File: config.mk
export PLATFORM = asap7
export DESIGN_NAME = mux4_rr_ctrl
export DESIGN_NICKNAME = d
export VERILOG_FILES = /design/src/rtl/mux4_rr_ctrl.sv
export SDC_FILE = /design/constraint.sdc
export NUM_CORES = 1
export LEC_CHECK = 0
export BUFFER_PORTS_ARGS = -buffer_cell BUFx4_ASAP7_75t_R
export CORE_MARGIN = 1.2
export CORE_UTILIZATION = 45
export CORNER = TC
export CTS_CLUSTER_DIAMETER = 15
export DETAILED_ROUTE_END_ITERATION = 7
export PLACE_DENSITY = 0.68
export SLEW_MARGIN = 25
export SYNTH_ARGS = -nofsm -noshare
export SYNTH_HDL_FRONTEND = slang
export SYNTH_SLANG_ARGS = --single-unit
File: constraint.sdc
# times in ps, capacitances in fF
create_clock -name clk -period 630 [get_ports clk]
set_clock_uncertainty 20 [all_clocks]
set_input_delay 31.5 -clock clk [delete_from_list [all_inputs] [get_ports clk]]
set_output_delay 31.5 -clock clk [all_outputs]
set_load 5 [all_outputs]
File: src/rtl/mux4_rr_ctrl.sv
// Round-robin arbiter and capture stage in front of an external 8-bit 4:1 mux.
// Define FIXED_PRIO_EN for a fixed-priority pick (channel 0 highest) instead of round-robin.
module mux4_rr_ctrl #(
    parameter int unsigned WIDTH = 8
) (
    input  logic             clk,
    input  logic             rst,
    input  logic [3:0]       req,
    input  logic [WIDTH-1:0] mux_out,
    output logic [1:0]       sel,
    output logic [3:0]       ack,
    output logic [WIDTH-1:0] dout,
    output logic             dout_valid,
    input  logic             dout_ready
);

    typedef enum logic [1:0] {
        StIdle,
        StSelect,
        StHold
    } state_e;

    state_e           state_q, state_d;
    logic [1:0]       sel_q, sel_d;
    logic [1:0]       grant_q, grant_d;
    logic [3:0]       ack_q, ack_d;
    logic [WIDTH-1:0] dout_q, dout_d;
    logic             valid_q, valid_d;
    logic             capture;
    logic [1:0]       pick;

`ifdef FIXED_PRIO_EN
    always_comb begin
        pick = 2'd0;
        for (int i = 3; i >= 0; i--) begin
            if (req[i]) begin
                pick = 2'(i);
            end
        end
    end
`else
    logic [1:0] last_q, last_d;
    logic [1:0] idx;

    // Scan from farthest to nearest so the first requester after last_q wins.
    always_comb begin
        pick = last_q;
        idx  = last_q;
        for (int k = 4; k >= 1; k--) begin
            idx = last_q + 2'(k);
            if (req[idx]) begin
                pick = idx;
            end
        end
    end

    always_comb begin
        last_d = capture ? grant_q : last_q;
    end

    always_ff @(posedge clk) begin
        if (rst) begin
            last_q <= 2'd3;
        end else begin
            last_q <= last_d;
        end
    end
`endif

    always_comb begin
        state_d = state_q;
        sel_d   = sel_q;
        grant_d = grant_q;
        ack_d   = 4'b0000;
        dout_d  = dout_q;
        valid_d = valid_q;
        capture = 1'b0;
        unique case (state_q)
            StIdle: begin
                if (|req) begin
                    sel_d   = pick;
                    grant_d = pick;
                    state_d = StSelect;
                end
            end
            StSelect: begin
                // The channel may have withdrawn while the mux was settling.
                if (req[grant_q]) begin
                    dout_d  = mux_out;
                    valid_d = 1'b1;
                    ack_d   = 4'b0001 << grant_q;
                    capture = 1'b1;
                    state_d = StHold;
                end else begin
                    state_d = StIdle;
                end
            end
            StHold: begin
                if (dout_ready) begin
                    valid_d = 1'b0;
                    if (|req) begin
                        sel_d   = pick;
                        grant_d = pick;
                        state_d = StSelect;
                    end else begin
                        state_d = StIdle;
                    end
                end
            end
            default: begin
                state_d = StIdle;
            end
        endcase
    end

    always_ff @(posedge clk) begin
        if (rst) begin
            state_q <= StIdle;
            sel_q   <= 2'd0;
            grant_q <= 2'd0;
            ack_q   <= 4'b0000;
            dout_q  <= '0;
            valid_q <= 1'b0;
        end else begin
            state_q <= state_d;
            sel_q   <= sel_d;
            grant_q <= grant_d;
            ack_q   <= ack_d;
            dout_q  <= dout_d;
            valid_q <= valid_d;
        end
    end

    assign sel        = sel_q;
    assign ack        = ack_q;
    assign dout       = dout_q;
    assign dout_valid = valid_q;

endmodule

File: asap7_excerpts/config.mk
# Excerpt of asap7/config.mk
# The design's config.mk overrides what is set with ?=.
export DONT_USE_CELLS          = *x1p*_ASAP7* *xp*_ASAP7*
export DONT_USE_CELLS          += SDF* ICG*
export IO_PLACER_H             ?= M4
export IO_PLACER_V             ?= M5
export PLACE_DENSITY ?= 0.60
export MIN_ROUTING_LAYER       ?= M2
export MIN_CLK_ROUTING_LAYER   ?= M4
export MAX_ROUTING_LAYER       ?= M7
File: asap7_excerpts/tech.lef
# Excerpt of asap7/lef/asap7_tech_1x_201209.lef
LAYER M1
  TYPE ROUTING ;
  DIRECTION VERTICAL ;
  PITCH 0.036 ;
  WIDTH 0.018 ;
END M1
LAYER M2
  TYPE ROUTING ;
  DIRECTION HORIZONTAL ;
  WIDTH 0.018 ;
  PITCH 0.045 0.036 ;
END M2
LAYER M3
  TYPE ROUTING ;
  DIRECTION VERTICAL ;
  PITCH 0.036 ;
  WIDTH 0.018 ;
END M3
LAYER M4
  TYPE ROUTING ;
  DIRECTION HORIZONTAL ;
  PITCH 0.048 ;
  WIDTH 0.024 ;
END M4
LAYER M5
  TYPE ROUTING ;
  DIRECTION VERTICAL ;
  PITCH 0.048 ;
  WIDTH 0.024 ;
END M5
LAYER M6
  TYPE ROUTING ;
  DIRECTION HORIZONTAL ;
  PITCH 0.064 ;
  WIDTH 0.032 ;
END M6
LAYER M7
  TYPE ROUTING ;
  DIRECTION VERTICAL ;
  PITCH 0.064 ;
  WIDTH 0.032 ;
  TYPE ROUTING ;
  DIRECTION VERTICAL ;
END M7
# Excerpt of asap7/lef/asap7sc7p5t_28_R_1x_220121a.lef
SITE asap7sc7p5t
  CLASS CORE ;
  SIZE 0.054 BY 0.270 ;
END asap7sc7p5t
File: asap7_excerpts/setRC.tcl
# Excerpt of asap7/setRC.tcl
# kohm/um and fF/um, for estimates until the routed wires are extracted.
set_layer_rc -layer M2 -resistance 4.62311E-02 -capacitance 1.84542E-01
set_layer_rc -layer M3 -resistance 3.63251E-02 -capacitance 1.53955E-01
set_layer_rc -layer M4 -resistance 2.03083E-02 -capacitance 1.89434E-01
set_layer_rc -layer M5 -resistance 1.93005E-02 -capacitance 1.71593E-01
set_layer_rc -layer M6 -resistance 1.18619E-02 -capacitance 1.76146E-01
set_layer_rc -layer M7 -resistance 1.25311E-02 -capacitance 1.47030E-01
set_wire_rc -signal -resistance 3.23151E-02 -capacitance 1.73323E-01
set_wire_rc -clock -resistance 5.13971E-02 -capacitance 1.44549E-01
File: asap7_excerpts/cells.lib
/* Parts of the Liberty data used for synthesis and timing (excerpt, values as in the source). It
   holds, for a selection of cell families, the type with the most total area after synthesis of the
   first run. Some cells of the worst setup path after layout of the first run are included. Some of
   that path's arcs have their delay table, with only the index points near the path's slews and
   loads. Where several tables fit an arc's edges, the slowest sets its delay; tables that set no
   delay on this path are left out. All files have the units and conditions of the first. Everything
   else is left out. */
/* asap7/lib/NLDM/asap7sc7p5t_INVBUF_RVT_TT_nldm_220122.lib.gz */
library (asap7sc7p5t_INVBUF_RVT_TT_nldm_211120) {
  delay_model : table_lookup;
  capacitive_load_unit (1,ff);
  leakage_power_unit : "1pW";
  time_unit : "1ps";
  voltage_unit : "1V";
  input_threshold_pct_fall : 50;
  input_threshold_pct_rise : 50;
  nom_temperature : 25;
  nom_voltage : 0.7;
  output_threshold_pct_fall : 50;
  output_threshold_pct_rise : 50;
  slew_lower_threshold_pct_fall : 10;
  slew_lower_threshold_pct_rise : 10;
  slew_upper_threshold_pct_fall : 90;
  slew_upper_threshold_pct_rise : 90;
  operating_conditions (PVT_0P7V_25C) {
    process : 1;
    temperature : 25;
    voltage : 0.7;
  }
  lu_table_template (delay_template_7x7_x1) {
    variable_1 : input_net_transition;
    variable_2 : total_output_net_capacitance;
  }
  cell (INVx1_ASAP7_75t_R) {
    area : 0.04374;
    leakage_power () {
      value : 51.1588;
    }
    pin (Y) {
      direction : output;
      function : "!A";
    }
    pin (A) {
      direction : input;
      capacitance : 0.619928;
    }
  }
  cell (INVx2_ASAP7_75t_R) {
    area : 0.05832;
    pin (Y) {
      direction : output;
      function : "!A";
      timing () {
        related_pin : "A";
        timing_sense : negative_unate;
        timing_type : combinational;
        cell_fall (delay_template_7x7_x1) {
          index_1 ("40, 80");
          index_2 ("1.44, 2.88");
          values ( \
            "12.5998, 17.2747", \
            "16.4394, 22.9061" \
          );
        }
      }
    }
    pin (A) {
      direction : input;
      capacitance : 1.19281;
    }
  }
}
/* asap7/lib/NLDM/asap7sc7p5t_OA_RVT_TT_nldm_211120.lib.gz */
library (asap7sc7p5t_OA_RVT_TT_nldm_211120) {
  lu_table_template (delay_template_7x7_x1) {
    variable_1 : input_net_transition;
    variable_2 : total_output_net_capacitance;
  }
  cell (OA211x2_ASAP7_75t_R) {
    area : 0.11664;
    leakage_power () {
      value : 158.446;
    }
    pin (Y) {
      direction : output;
      function : "(A1 * B * C) + (A2 * B * C)";
      timing () {
        related_pin : "C";
        timing_sense : positive_unate;
        timing_type : combinational;
        when : "(A1 * !A2 * B)";
        cell_fall (delay_template_7x7_x1) {
          index_1 ("20, 40, 80");
          index_2 ("5.76, 11.52");
          values ( \
            "52.5619, 63.5739", \
            "60.2321, 71.2397", \
            "74.6083, 85.6907" \
          );
        }
      }
    }
    pin (A1) {
      direction : input;
      capacitance : 0.488092;
    }
    pin (A2) {
      direction : input;
      capacitance : 0.516908;
    }
    pin (B) {
      direction : input;
      capacitance : 0.393812;
    }
    pin (C) {
      direction : input;
      capacitance : 0.404454;
    }
  }
}
/* asap7/lib/NLDM/asap7sc7p5t_SEQ_RVT_TT_nldm_220123.lib */
library (asap7sc7p5t_SEQ_RVT_TT_nldm_220123) {
  lu_table_template (delay_template_7x7) {
    variable_1 : input_net_transition;
    variable_2 : total_output_net_capacitance;
  }
  cell (DFFHQNx1_ASAP7_75t_R) {
    area : 0.2916;
    leakage_power () {
      value : 229.737;
    }
    pin (QN) {
      direction : output;
      function : "IQN";
      timing () {
        related_pin : "CLK";
        timing_sense : non_unate;
        timing_type : rising_edge;
        cell_rise (delay_template_7x7) {
          index_1 ("10, 20, 40");
          index_2 ("1.44, 2.88, 5.76, 11.52");
          values ( \
            "53.4897, 61.4278, 74.7336, 98.3684", \
            "56.7494, 64.6866, 77.9935, 101.628", \
            "62.1524, 70.0953, 83.3979, 107.046" \
          );
        }
      }
    }
    pin (CLK) {
      direction : input;
      capacitance : 0.474736;
    }
    pin (D) {
      direction : input;
      capacitance : 0.558822;
    }
    ff (IQN,IQNN) {
      clocked_on : "CLK";
      next_state : "!D";
    }
  }
}
/* asap7/lib/NLDM/asap7sc7p5t_SIMPLE_RVT_TT_nldm_211120.lib.gz */
library (asap7sc7p5t_SIMPLE_RVT_TT_nldm_211120) {
  lu_table_template (delay_template_7x7_x1) {
    variable_1 : input_net_transition;
    variable_2 : total_output_net_capacitance;
  }
  cell (AND4x2_ASAP7_75t_R) {
    area : 0.11664;
    pin (Y) {
      direction : output;
      function : "(A * B * C * D)";
      timing () {
        related_pin : "D";
        timing_sense : positive_unate;
        timing_type : combinational;
        cell_rise (delay_template_7x7_x1) {
          index_1 ("40, 80, 160");
          index_2 ("1.44, 2.88, 5.76");
          values ( \
            "41.1233, 45.8647, 53.5304", \
            "45.4448, 50.3057, 58.1236", \
            "51.8977, 56.9762, 64.9899" \
          );
        }
      }
    }
    pin (A) {
      direction : input;
      capacitance : 0.594102;
    }
    pin (B) {
      direction : input;
      capacitance : 0.551155;
    }
    pin (C) {
      direction : input;
      capacitance : 0.548683;
    }
    pin (D) {
      direction : input;
      capacitance : 0.565816;
    }
  }
  cell (NOR3x2_ASAP7_75t_R) {
    area : 0.2916;
    pin (Y) {
      direction : output;
      function : "(!A * !B * !C)";
      timing () {
        related_pin : "C";
        timing_sense : negative_unate;
        timing_type : combinational;
        cell_rise (delay_template_7x7_x1) {
          index_1 ("40, 80");
          index_2 ("5.76, 11.52");
          values ( \
            "28.8302, 40.5325", \
            "34.3221, 47.3751" \
          );
        }
      }
    }
    pin (A) {
      direction : input;
      capacitance : 2.66285;
    }
    pin (B) {
      direction : input;
      capacitance : 2.60414;
    }
    pin (C) {
      direction : input;
      capacitance : 2.40228;
    }
  }
  cell (OR4x1_ASAP7_75t_R) {
    area : 0.10206;
    leakage_power () {
      value : 88.8269;
    }
    pin (Y) {
      direction : output;
      function : "(A) + (B) + (C) + (D)";
    }
    pin (A) {
      direction : input;
      capacitance : 0.596175;
    }
    pin (B) {
      direction : input;
      capacitance : 0.551855;
    }
    pin (C) {
      direction : input;
      capacitance : 0.547777;
    }
    pin (D) {
      direction : input;
      capacitance : 0.567232;
    }
  }
}
# Word level (Yosys, flattened, before mapping)
# Cells that the tools add are included.
# word_totals
out_inout_bits,15
regBits,21
word_cells,58
# classes
eq_ne,5
n_reduce_logical,9
muxes,27
n_lt_le_gt_ge,4
bitwise_logic,2
shifts,1
n_addsub,3
# ops
cell,count
2-to-1 mux 2 bit,10
less-than comparator 2 x 3 -> 1 bit (second input constant),4
2-to-1 mux 1 bit,9
binary-select mux 1 bit (select 2 bit),4
case mux 2 bit (2 select lines),2
inequality test 2 bit (second input constant),3
case mux 2 bit (3 select lines),1
AND reduction 2 bit,3
adder 2 bit (second input constant),2
nonzero test 2 bit,2
OR reduction 4 bit,1
<< shifter 1 x 2 -> 4 bit (first input constant),1
AND reduction 3 bit,1
OR reduction 3 bit,1
adder 2 x 1 -> 2 bit (second input constant),1
equality test 2 x 1 -> 1 bit (second input constant),1
equality test 2 bit (second input constant),1
logical NOT 2 bit,1
NOT 1 bit,2
case mux 1 bit (2 select lines),1

# Longest topological paths before layout
# Gate-level depths: netlist of the first run.
# depth
depth_word,9
ltp_mapped,7
mapped_depth_nobuf,4

# Worst setup path before layout of the first run
# Ideal clock, no wire load.
# synth_path
path_kind,reg-to-reg
start,reg grant_q[1]
end,"reg ack_q[1], in the netlist ack[1]"
t_required_ps,589.4
t_arrival_ps,236.9
setup_slack_ps,352.5
path_stages_with_launch,7
setup_time_ps,20.6
path_cell_list,DFFHQNx1 > INVx2 > OA211x2 > BUFx6f > NOR3x2 > BUFx6f > AND4x2
# synth_via
elab_chain_len,4
word_cells_on_any_way,5
classes_between,1 x shift; 2 x mux; 1 x bitwise; 1 x reduce/logical
# synth_lines
item,line_no,source
start: declaration,25,"logic [1:0] grant_q, grant_d;"
start signal: assignment,127,grant_q <= grant_d;
binary-select mux 1 bit (select 2 bit),88,if (req[grant_q]) begin
2-to-1 mux 1 bit (not written as such),88,
NOT 1 bit (no line),--,
OR reduction 3 bit (no line),--,
end signal: assignment,128,ack_q <= ack_d;
end: declaration,26,"logic [3:0] ack_q, ack_d;"
# Several ways; a longest one is shown, not always the timed one. The select of a mux whose other input is x is not followed.
# A chain may end at the register's enable or synchronous reset.

# Worst setup path in the final report of the first run
# layout_path
start,reg grant_q[1]
end,"reg ack_q[2], in the netlist ack[2]"
# Same word-level chain as after synthesis.

# Cells and area after synthesis of the first run, for the excerpt's cell types
# synth_cells_by_type
lib_cell,count,total_area_um2
DFFHQNx1,19,5.540
OA211x2,11,1.283
INVx1,24,1.050
OR4x1,9,0.919
AND4x2,3,0.350
NOR3x2,1,0.292
INVx2,1,0.058
other types (16),35,3.762
all cells,103,13.253

# Worst setup path after layout of the first run, arc by arc
# With extracted wires. A load is pins plus wire; the timer also models wire resistance, so a delay can differ from the table's value at that load.
# layout_launch
path_kind,reg-to-reg
launch_clk_at_ps,45.7
# layout_arcs
lib_cell,arc,edge_in_out,wire_delay_in_ps,in_slew_ps,load_cap_fF,arc_delay_ps
DFFHQNx1,CLK->QN,rise->rise,0.0,32.5,4.80,76.8
INVx2,A->Y,rise->fall,0.4,55.1,2.57,18.1
OA211x2,C->Y,fall->fall,0.1,20.9,8.40,57.1
NOR3x2,C->Y,fall->rise,2.2,41.6,9.94,37.2
AND4x2,D->Y,rise->rise,0.5,57.4,0.71,40.6
# layout_capture
t_arrival_ps,278.6
t_required_ps,644.3
setup_slack_ps,365.6

==> results of run 1 <==
[Yosys cell counts (2+ instances only)]
| library cell | count | area share |
|---|---|---|
| OA211x2 | 11 | 0.097 |
| NAND2x1 | 5 | 0.033 |
| OR4x1 | 9 | 0.069 |
| AND2x2 | 2 | 0.013 |
| AND4x2 | 3 | 0.026 |
| AO221x1 | 2 | 0.022 |
| OA21x2 | 4 | 0.031 |
| AND3x1 | 2 | 0.013 |
| BUFx2 | 2 | 0.011 |
| OR5x1 | 2 | 0.018 |
| BUFx6f | 4 | 0.044 |
| INVx1 | 24 | 0.079 |
| DFFHQNx1 | 19 | 0.42 |
| NOR2x1 | 4 | 0.026 |
| AO21x1 | 2 | 0.013 |
[area by class of cell]
cell class                      count  area (µm²)
Fill cell                         157        10.3
Tap cell                           38        1.11
Sequential cell                    19        5.54
Timing Repair Buffer               31        3.11
Multi-Input combinational cell     53        5.88
Inverter                           25        1.11
Clock buffer                        4       0.423
[layer usage]
| layer | part of all wire | vias up | wire length [µm] |
|---|---|---|---|
| M7 | 0 | - | 0 |
| M6 | 0 | 0 | 0 |
| M5 | 0.073 | 0 | 19 |
| M4 | 0.069 | 24 | 18 |
| M3 | 0.45 | 47 | 116 |
| M2 | 0.41 | 489 | 106 |
| M1 | - | 410 | - |
[kinds of logic after synthesis]
logic type / count (synthesis) / synth area share
flops: 19 / 0.418
buf+inv: 31 / 0.139
compound gates: 23 / 0.205
simple gates: 30 / 0.239
[stage by stage]
stage	worst slack, ps	hold slack, ps	total power [mW]
after floorplan	353	10.9	0.0680
after global placement	374	39.7	0.0742
after detailed placement	369	40.3	0.0746
after CTS	367	10.2	0.0964
after global routing	358	10.8	0.0986
final	366	11.2	0.0958
[worst max-delay path by stage]
stage,from,to,cells past startpoint
2_1_floorplan,grant_q[1]$_SDFFE_PP0P_,ack[1]$_SDFF_PP0_,6
3_3_place_gp,grant_q[1]$_SDFFE_PP0P_,ack[0]$_SDFF_PP0_,4
3_5_place_dp,grant_q[1]$_SDFFE_PP0P_,ack[2]$_SDFF_PP0_,4
4_1_cts,grant_q[1]$_SDFFE_PP0P_,ack[2]$_SDFF_PP0_,4
5_1_grt,grant_q[1]$_SDFFE_PP0P_,ack[2]$_SDFF_PP0_,4
6_report,grant_q[1]$_SDFFE_PP0P_,ack[2]$_SDFF_PP0_,4
[flip-flops by register name, summed over array words and instances, names as in the netlist]
signal      flops
grant_q         2
dout_valid      1
dout            8
state_q         2
last_q          2
ack             4
[power by group]
part           internal, mW  switching, mW
registers            0.0412        0.00281
logic                0.0133         0.0158
clock network        0.0116         0.0111
[worst max-delay path, cell delays in order, from the launching register on]
cell and delay [ps]:
DFFHQNx1 77, INVx2 18, OA211x2 57, NOR3x2 37, AND4x2 41
[repair_timing]
item | CTS | global route
setup buffers | 0 | 0
endpoints found under the hold margin | 2 | 0
hold buffers | 2 | 0
==> results by stage, run 1 <==
CTS:
- The clock transition time at the flip-flop clock pins of the worst setup and hold paths is 33 ps.
- CTS saw 19 sinks.
- The deepest clock path buffer count is 2.
- The total CTS buffers is 3.
- The library cell used as clock root buffer is BUFx2.
- The number of H-tree branching levels is 1.
- The clock tree from TritonCTS is done.
- The number of gates resized after CTS is 0.
- The worst-skew pair later-pin latency is 46 ps.

Final layout:
- Leaving out fill and tap cells, the most frequent cells in the layout are BUFx4 (29), INVx1 (24), DFFHQNx1 (19), OA211x2 (11), OR4x1 (9).
- The share of the core filled with cells in the final layout is 0.626.
- The layout overhead on the synthesized area is 29.5%.
- In the final design database the tool counted 148 nets.
- The number of antenna cells inserted is 0.
- Once layout is done, the placed cells without fillers occupy 17.2 µm².
- The proportion of layout cells with a drive suffix above 1 is 0.439.
- The most common cell after layout, fill and taps aside is BUFx4.
- The number of cells in the finished layout apart from fillers is 170.

Run:
- The number of maximum-capacitance constraint violations is 0.

Placed design:
- Input and output buffers added on the ports amount to 29.
- Including well taps, the total number of placed cells is 164.
- At the end of routability-driven placement, the weighted congestion stood at roughly 0.46.
- The wire-length estimate of the detail-placed layout is 206 µm.
- The standard cell area after detailed placement is around 17 µm².

STA:
- The achievable clock frequency is 3780 MHz.
- The hold violation count in the final report is 0.
- The number of pins with negative max-slew slack in the final report is 0.
- Headroom to the max-slew limit came out at 0.655.
- At the pin with the least slew margin, the transition time is roughly 110 ps.
- The smallest clock period supported by the final layout is computed as 264 ps.
- The share of the clock period used by the worst path is 0.420.
- Summed over all failing endpoints, the final setup total negative slack is 0 ps.
- Setup violations remaining at the end of the flow were counted as 0.
- Setup repair after global routing left no endpoint under its margin.

Routing:
- The number of DRC markers after the initial detailed-route iteration is 56.
- The via count is 970.
- The sum of routed wire length over all layers is 259 µm.
- Using the TritonRoute via totals, the vias-per-cell ratio works out to around 5.7.
- Once detail routing completed, the nets flagged for antenna violations numbered 0.
- The number of detailed-route iterations in the first pass is 2.
- In the routed design, unresolved DRC markers number 0.
- The routed length per placed instance is 1.52 µm.

Setup path:
- Along the worst path, the maximum fanout reaches 15.
- The critical path arrival is 279 ps.
- The type of the worst setup path is register to register.
- In this run the critical register-to-register path is captured at ack[2]$_SDFF_PP0_.
- The slack of the worst reg-to-reg path is 366 ps.
- The worst setup path is launched from a register.
- In this run the critical register-to-register path is launched from grant_q[1]$_SDFFE_PP0P_.
- The worst setup path is captured at a register.
- The worst register-to-register path has a depth of 4.
- Data on the critical path is required at its endpoint by 644 ps.

Synth:
- The synthesized netlist occupies a cell area of ~13 µm².
- The count of cell types in the netlist is 23.
- The average instance in the mapped netlist occupies 0.129 µm².
- The portion of the post-synthesis area used by sequential elements is 0.418.
- The post-synthesis register bit count is 19.
- Synthesis produced a netlist whose cell count is 103.
- For this run, the number of Yosys warnings is 1.
- The most used flip-flop cell after synthesis is DFFHQNx1.
- The proportion of register bits with asynchronous set or reset after synthesis is 0.
- The number of nets handed over by synthesis was 118.

Global routing:
- The M4 usage in global routing is 0.0165.
- The via count of the first global-routing pass is 985.
- The sum of overflow across all layers after global routing is 0.
- The overall routing resource usage is 0.0536.
- The maximum number of pins on one net before global-route repair is 18.
- The M2 demand-to-capacity share in global routing is 0.115.
- The global routing M3 resource utilization is 0.0981.
- The highest-utilization routing layer at the global route stage is M2.
- The first global-routing pass estimated roughly 420 µm of wire.

Pwr:
- Across the VDD grid, the largest voltage drop is 2.73 mV.
- The power density over cell area is about 5600 nW/µm².
- Summed over all cells, the static leakage comes to 15.5 nW.

Floorplanning:
- The core outline area is between 20 and 30 µm².
- The effective utilization at floorplan is 0.483.
- The full die area is about 61 µm².
- During I/O placement, the number of pins put on the boundary was 30.
- The floorplan step set the die height to about 7.8 µm.
- The horizontal extent of the die is 7.83 µm.
- The floorplan has 19 rows.

Run status:
- The flow ran to the end, and the final reports show no timing, DRC or antenna violations.

Hold path:
- The launch instance of the worst min-delay path is rst.
- The worst hold path cell count is 4.
- The type of the worst min-delay path is input port to register.
- The end of the worst hold path is ack[3]$_SDFF_PP0_.
Power figures use the tool's default switching activity.
==> inputs of run 2 (changes only) <==
--- a/config.mk
+++ b/config.mk
@@ -11,7 +11,7 @@
 export CORNER = TC
 export CTS_CLUSTER_DIAMETER = 15
 export DETAILED_ROUTE_END_ITERATION = 7
-export PLACE_DENSITY = 0.68
+export PLACE_DENSITY = 0.71
 export SLEW_MARGIN = 25
 export SYNTH_ARGS = -nofsm -noshare
 export SYNTH_HDL_FRONTEND = slang
==> constraint.sdc (replaced) <==
# times in ps, capacitances in fF
create_clock -name clk -period 230 [get_ports clk]
set_clock_uncertainty 20 [all_clocks]
set_input_delay 11.5 -clock clk [delete_from_list [all_inputs] [get_ports clk]]
set_output_delay 11.5 -clock clk [all_outputs]
set_load 5 [all_outputs]
==> run 2 against run 1 <==
The run now ends with negative hold slack, negative setup slack unresolved. Core utilization grew 5.3 points. Largest power group unchanged. Non-clock buffer count is 11 higher. Sequential cell count stayed put. Critical path depth did not move. Count of clock-buffer cells in the layout is the same. Register-to-register slack got worse by 380 ps.
==> results by stage, run 2 (synthesized netlist as in run 1, its figures left out) <==
STA:
- The number of endpoints failing setup at the final stage is 11 (+11).
- The final hold slack is -0.282 ps (-11.5 ps).
- The shortest period the worst path allows is 240 ps (-24.2 ps).
- The share of the clock period used by the worst path is 1.04 (+0.625).
- The achievable clock frequency is 4160 MHz (+10%).
- The number of pins with negative max-slew slack in the final report is 0 (unchanged).
- The slack of the critical path is -10.2 ps (-376 ps).
- Setup repair after global routing could not meet its margin everywhere.
- The pin slew with the least headroom to its limit is 102 ps (-8.32 ps).
- The hold violation count in the final report is 1 (+1).
- The worst slew margin relative to its limit was 0.681 (+0.0260).

Floorplanning:
- The die span in y is 7.83 µm (unchanged).
- The horizontal extent of the die is 7.83 µm (unchanged).
- The standard-cell row count is 19 (unchanged).
- The number of top-level design ports was 30 (unchanged).
- The effective utilization at floorplan was 0.483 (unchanged).
- The full die area was 61.2 µm² (unchanged).
- The core outline area is 27.4 µm² (unchanged).

Pwr:
- The power density over cell area is 14800 nW/µm² (+170%).
- The total power consumption of the routed design is 276 µW (+190%).
- The static leakage power is 17.2 nW (+11%).
- The peak ir drop on the vdd network is 7.73 mV (+180%).

CTS:
- The clock tree from TritonCTS is done.
- The total CTS buffers is 3 (unchanged).
- The clock net sink count is 19 (unchanged).
- The deepest clock path buffer count is 2 (unchanged).
- The number of H-tree branching levels is 1 (unchanged).
- The clock transition time at the flip-flop clock pins of the worst setup and hold paths came to 32 ps (about the same).
- The worst-skew pair later-pin latency is 46 ps (about the same).
- The library cell used as clock root buffer is BUFx2.

Routing:
- The via density per instance came to 5.88 (+3.0%).
- The number of DRC markers after the initial detailed-route iteration is 21 (-63%).
- The number of detailed-route iterations in the first pass was 2 (unchanged).
- The antenna violation net count after detailed routing was 0 (unchanged).
- The detailed-routed wire length on M4 is 21 µm (+17%).
- The M3 routed wirelength is 124 µm (+6.9%).
- The sum of routed wire segments on M2 is 112 µm (+5.7%).
- The via count is 1081 (+11%).
- The DRC violation count after routing was 0 (unchanged).
- The sum of routed wire length over all layers is 276 µm (+6.6%).
- The routed length per placed instance is 1.50 µm (-1.5%).

Final layout:
- The number of flip-flops in the largest register was 8 (unchanged).
- The proportion of layout cells with a drive suffix above 1 is 0.507 (+0.0675).
- The library cell used most frequently in the layout, excluding fill and tap cells, is BUFx4.
- The number of antenna cells inserted is 0 (unchanged).
- The share of the core filled with cells in the final layout is 0.678 (+0.0526).
- The final net count is 162 (+9.5%).
- The count of filler cells inserted in the layout is 150 (-4.5%).
- In the layout the commonest cells are BUFx4 (28), INVx1 (23), DFFHQNx1 (18), OA211x2 (13), BUFx2 (11).
- The area growth from synthesis to layout is 40.4%.

Global routing:
- The via count of the first global-routing pass is 1057 (+7.3%).
- The wire length of the first global-routing pass is 450 µm (+7.7%).
- The sum of overflow across all layers after global routing is 0 (unchanged).
- The maximum number of pins on one net before global-route repair is 18 (unchanged).
- The overall routing resource usage is 0.0584 (+0.00482).

Placed design:
- The count of buffers inserted at the top-level ports is 29 (unchanged).
- The routability congestion estimate from global placement was 0.452 (-2.7%).
- The post-placement setup slack is -19.0 ps (-388 ps).
- The half-perimeter wire length after placement is 199 µm (-3.2%).

Setup path:
- Traced cell by cell, the critical path runs through NAND2x1 > OA211x2 > OR4x1 > OA211x2.
- The required time of the critical path came to 255 ps (-389 ps).
- The largest incremental delay on the critical path is 75 ps (-2 ps).
- The critical path arrival is 265 ps (-13 ps).
- The maximum fanout along the worst path came to 7 (-8).
- The most numerous cell type found on the critical path is OA211x2.
- The cell with the largest stage delay on the worst path is DFFHQNx2.
- The worst setup path is captured at a register.
- The nature of the critical path startpoint is a register.
- The type of the worst setup path is register to register.

Hold path:
- The type of the worst min-delay path is input port to register.

Run status:
- The run finished, with violations left.
- The final reports fail on negative hold slack, negative setup slack.

Run:
- The number of maximum-capacitance constraint violations is 0 (unchanged).
run 2: cell count changes in the layout (fill, tap and decap cells not counted), sizes merged:
cell | previous run | this run
BUF | 35 | 46
NOR3 | 1 | 2
OA211 | 11 | 13
run 2: timing repair:
action | 4_1_cts | 5_1_grt
hold buffers | 6 | 2
cloned | 3 | 0
pin swaps | 16 | 9
hold endpoints to repair | 5 | 2
gates resized for setup | 3 | 1
setup buffers | 1 | 0
endpoints found under the setup margin | 16 | 15
run 2: path summary, 6_finish.rpt:
path | slack [ps] | cells after the start | to | start
min reg2reg | 55 | 2 | dout[4]$_SDFFE_PP0P_ | dout[4]$_SDFFE_PP0P_
max | -10 | 4 | dout[0]$_SDFFE_PP0P_ | grant_q[0]$_SDFFE_PP0P_
min | -0.3 | 4 | grant_q[0]$_SDFFE_PP0P_ | req[0]
max reg2reg | -10 | 4 | dout[0]$_SDFFE_PP0P_ | grant_q[0]$_SDFFE_PP0P_
run 2: report_power, final:
group          switching (mW)  internal, mW  total [mW]
combinational          0.0503        0.0440      0.0942
clock                  0.0305        0.0317      0.0622
sequential            0.00613         0.113       0.119
total                  0.0869         0.189       0.276
run 2: worst max-delay path, delay by kind of cell, from the launching register on:
| kind | cells | cell delay [ps] |
|---|---|---|
| DFF | 1 | 75 |
| AOI/OAI and AO/OA | 2 | 88 |
| and+or+nand+nor | 2 | 56 |
run 2: final cells by class:
| type | count | area, µm² | share of cell area |
|---|---|---|---|
| sequential | 19 | 5.55 | 0.299 |
| multi-input combinational | 56 | 6.40 | 0.344 |
| inverter | 25 | 1.12 | 0.0603 |
| tap | 38 | 1.11 | 0.0596 |
| clock buffer | 4 | 0.423 | 0.0227 |
| timing repair buffer | 42 | 3.99 | 0.215 |
run 2: metal layers:
metal  part of all wire  track usage
M2                 0.41        0.127
M3                 0.45        0.108
M4                0.076       0.0220
M5                0.062       0.0311
M6                    0            0
M7                    0            0
run 2: through the flow:
stage	TNS [ps]	cells	hold WS (ps)	instance area (µm²)
3_3_place_gp	-147	168	19.5	16.9
2_1_floorplan	-491	103	-9.11	13.3
4_1_cts	-139	182	0.686	18.4
5_1_grt	-126	184	0.751	18.6
3_5_place_dp	-206	168	19.0	16.9
6_report	-77.2	184	-0.282	18.6
==> inputs of run 3 (changes only) <==
--- a/config.mk
+++ b/config.mk
@@ -6,11 +6,14 @@
 export NUM_CORES = 1
 export LEC_CHECK = 0
 export BUFFER_PORTS_ARGS = -buffer_cell BUFx4_ASAP7_75t_R
+export CORE_ASPECT_RATIO = 0.7
 export CORE_MARGIN = 1.2
 export CORE_UTILIZATION = 45
 export CORNER = TC
 export CTS_CLUSTER_DIAMETER = 15
+export CTS_CLUSTER_SIZE = 24
 export DETAILED_ROUTE_END_ITERATION = 7
+export HOLD_SLACK_MARGIN = 12.0
 export PLACE_DENSITY = 0.71
 export SLEW_MARGIN = 25
 export SYNTH_ARGS = -nofsm -noshare
==> run 3 against run 2 <==
The run ends with negative setup slack unresolved. Hold slack better by 15 ps. Critical endpoint is now dout[2]$_SDFFE_PP0P_. Largest cell class unchanged. First-iteration DRC count is 62% higher. Clock power down 25%. Critical path depth did not move. Die area up 0.69%. Wire length is 5.8% higher. Via count rose by 7.8%. Combinational power is 6% higher. Global-route usage rose by 0.43 points. Non-clock buffer count up 13.
==> results by stage, run 3 (synthesized netlist as in run 1, its figures left out) <==
Setup path:
- The sum of buffers and inverters on the critical path is 0 (unchanged).
- The required time of the critical path is 248 ps (-7 ps).
- The maximum fanout along the worst path was 7 (unchanged).
- The nature of the critical path startpoint is a register.
- The cell with the largest stage delay on the worst path is DFFHQNx1.
- The reg-to-reg endpoint is dout[2]$_SDFFE_PP0P_.
- The slack of the worst reg-to-reg path is -20 ps (-10 ps).
- The setup path with the least slack is of type register to register.
- The launching point of the worst reg2reg path is grant_q[0]$_SDFFE_PP0P_.
- The cell type with the highest occurrence count on the critical path is OA211x2.
- The kind of cell adding the most delay to the critical path is compound AO/OA/AOI/OAI gates.
- The largest incremental delay on the critical path is 77 ps (+2 ps).
- The type of destination of the critical path is a register.
- Traced cell by cell, the critical path runs through NAND2x1 > OA211x2 > NOR3x1 > OA211x2.
- The critical path arrival is 268 ps (+3 ps).
- The logic depth of the worst register-to-register path was 4 (unchanged).

CTS:
- The clock tree from TritonCTS is done.
- The clock net sink count is 19 (unchanged).
- The worst-skew pair later-pin latency is 46 ps (about the same).
- The deepest clock path buffer count was 2 (unchanged).
- The number of H-tree branching levels is 1 (unchanged).
- The total CTS buffers is 3 (unchanged).
- The library cell used as clock root buffer is BUFx2.
- The clock transition time at the flip-flop clock pins of the worst setup and hold paths is 32 ps (about the same).

Final layout:
- The number of flip-flops in the largest register was 8 (unchanged).
- Relative to the synthesized area, the layout overhead comes to 44.8%.
- The final net count is 175 (+8.0%).
- The proportion of layout cells with a drive suffix above 1 was 0.535 (+0.0277).
- The number of antenna cells inserted came to 0 (unchanged).
- The most common cell after layout, fill and taps aside is BUFx4.
- In the layout the commonest cells are BUFx4 (28), INVx1 (23), BUFx2 (22), DFFHQNx1 (19), OA211x2 (13).

Hold path:
- The type of the worst min-delay path is input port to register.
- The worst hold path cell count is 5 (+1).
- The end of the worst hold path is state_q[0]$_SDFFE_PP0P_.
- The startpoint identified for the worst hold timing path is rst.

Floorplanning:
- The standard-cell row count is 16 (-3).
- The effective utilization at floorplan was 0.477 (-0.00583).
- The die span in y is 6.94 µm (-11%).
- The full die area is 61.7 µm² (+0.69%).
- The number of top-level design ports is 30 (unchanged).
- The horizontal extent of the die is 8.89 µm (+14%).
- The core outline area is 27.8 µm² (+1.2%).

Pwr:
- The peak ir drop on the vdd network came to 3.32 mV (-57%).
- The total power consumption of the routed design is 266 µW (-3.5%).
- The power density over cell area is 13900 nW/µm² (-6.4%).
- The static leakage power is 18.0 nW (+4.7%).

STA:
- The final hold slack came to 15.1 ps (+15.4 ps).
- The share of the clock period used by the worst path came to 1.09 (+0.0440).
- The number of endpoints failing setup at the final stage was 15 (+4).
- The pin slew with the least headroom to its limit came to 108 ps (+6.24 ps).
- The number of pins with negative max-slew slack in the final report is 0 (unchanged).
- The achievable clock frequency was 4000 MHz (-4.0%).
- The hold violation count in the final report is 0 (-1).
- The worst slew margin relative to its limit was 0.661 (-0.0195).
- The summed negative setup slack over all endpoints came to -259 ps (-182 ps).
- The slack of the critical path came to -20.3 ps (-10.1 ps).
- Setup repair after global routing could not meet its margin everywhere.
- The shortest period the worst path allows was 250 ps (+10.1 ps).

Global routing:
- The via count of the first global-routing pass is 1119 (+5.9%).
- The M2 demand-to-capacity share in global routing is 0.145 (+0.0176).
- The overall routing resource usage is 0.0627 (+0.00428).
- The M4 usage in global routing is 0.0221 (+0.0000794).
- The highest-utilization routing layer at the global route stage is M2.
- The maximum number of pins on one net before global-route repair came to 18 (unchanged).
- The wire length of the first global-routing pass is 502 µm (+12%).
- The global routing M3 resource utilization came to 0.110 (+0.00204).
- The sum of overflow across all layers after global routing is 0 (unchanged).

Routing:
- The routed length per placed instance came to 1.53 µm (+1.9%).
- The DRC violation count after routing is 0 (unchanged).
- The number of detailed-route iterations in the first pass came to 2 (unchanged).
- The via count came to 1165 (+7.8%).
- The sum of routed wire length over all layers came to 292 µm (+5.8%).
- The antenna violation net count after detailed routing is 0 (unchanged).
- The via density per instance is 6.10 (+3.8%).
- The number of DRC markers after the initial detailed-route iteration came to 34 (+62%).

Run status:
- The checks that failed: negative setup slack.
- The flow ran to the end, but the final reports show violations.

Run:
- The number of maximum-capacitance constraint violations came to 0 (unchanged).

Placed design:
- The routability congestion estimate from global placement is 0.502 (+11%).
- The half-perimeter wire length after placement is 203 µm (+1.9%).
- The count of buffers inserted at the top-level ports is 29 (unchanged).
==> run 3: final cells by class <==
| type | count | area [µm²] |
|---|---|---|
| Clock buffer | 4 | 0.292 |
| Fill cell | 137 | 8.57 |
| Inverter | 25 | 1.14 |
| Multi-Input combinational cell | 56 | 6.27 |
| Sequential cell | 19 | 5.54 |
| Tap cell | 32 | 0.933 |
| Timing Repair Buffer | 55 | 5.02 |
==> run 3: how the worst max path moves through the flow <==
stage	start	endpoint	slack [ps]	depth (start not counted)
3_3_place_gp	grant_q[0]$_SDFFE_PP0P_	ack[1]$_SDFF_PP0_	-16	4
3_5_place_dp	grant_q[0]$_SDFFE_PP0P_	ack[1]$_SDFF_PP0_	-20	4
4_1_cts	grant_q[0]$_SDFFE_PP0P_	last_q[0]$_SDFFE_PP1P_	-23	5
5_1_grt	grant_q[0]$_SDFFE_PP0P_	dout[1]$_SDFFE_PP0P_	-26	4
2_1_floorplan	grant_q[1]$_SDFFE_PP0P_	ack[1]$_SDFF_PP0_	-45	6
6_report	grant_q[0]$_SDFFE_PP0P_	dout[2]$_SDFFE_PP0P_	-20	4
==> run 3: per-layer routing <==
layer / wire length [µm] / share of wire
M2: 116 / 0.40
M4: 27 / 0.092
M6: 0 / 0
M3: 128 / 0.44
M5: 19 / 0.065
M7: 0 / 0
==> run 3: per-stage QoR <==
step | util | setup slack (ps) | std cells | area [µm²]
floorplan | - | -45.5 | 103 | 13.3
global placement | 0.610 | -16.3 | 164 | 16.9
detailed placement | 0.610 | -20.4 | 164 | 16.9
CTS | 0.694 | -22.8 | 192 | 19.3
global route | 0.691 | -26.1 | 191 | 19.2
finish | 0.691 | -20.3 | 191 | 19.2
==> run 3: timing repair <==
| item | in CTS | in global routing |
|---|---|---|
| hold buffers | 18 | 0 |
| setup endpoints to repair | 16 | 17 |
| resized for setup | 4 | 0 |
| pin swaps | 7 | 4 |
| gates cloned | 3 | 0 |
| setup buffers | 3 | 0 |
| hold endpoints to repair | 15 | 0 |
==> run 3: tightest hold or removal path: cells and delay by family <==
kind          cells  cell delay, ps
buf+inv           4              76
simple gates      1              12
==> run 3: power by group <==
part           internal, mW  switching [mW]  leakage (nW)
Clock                0.0178          0.0291         0.273
Combinational        0.0489          0.0511          13.5
Sequential            0.113         0.00620          4.23
Total                 0.180          0.0864          18.0
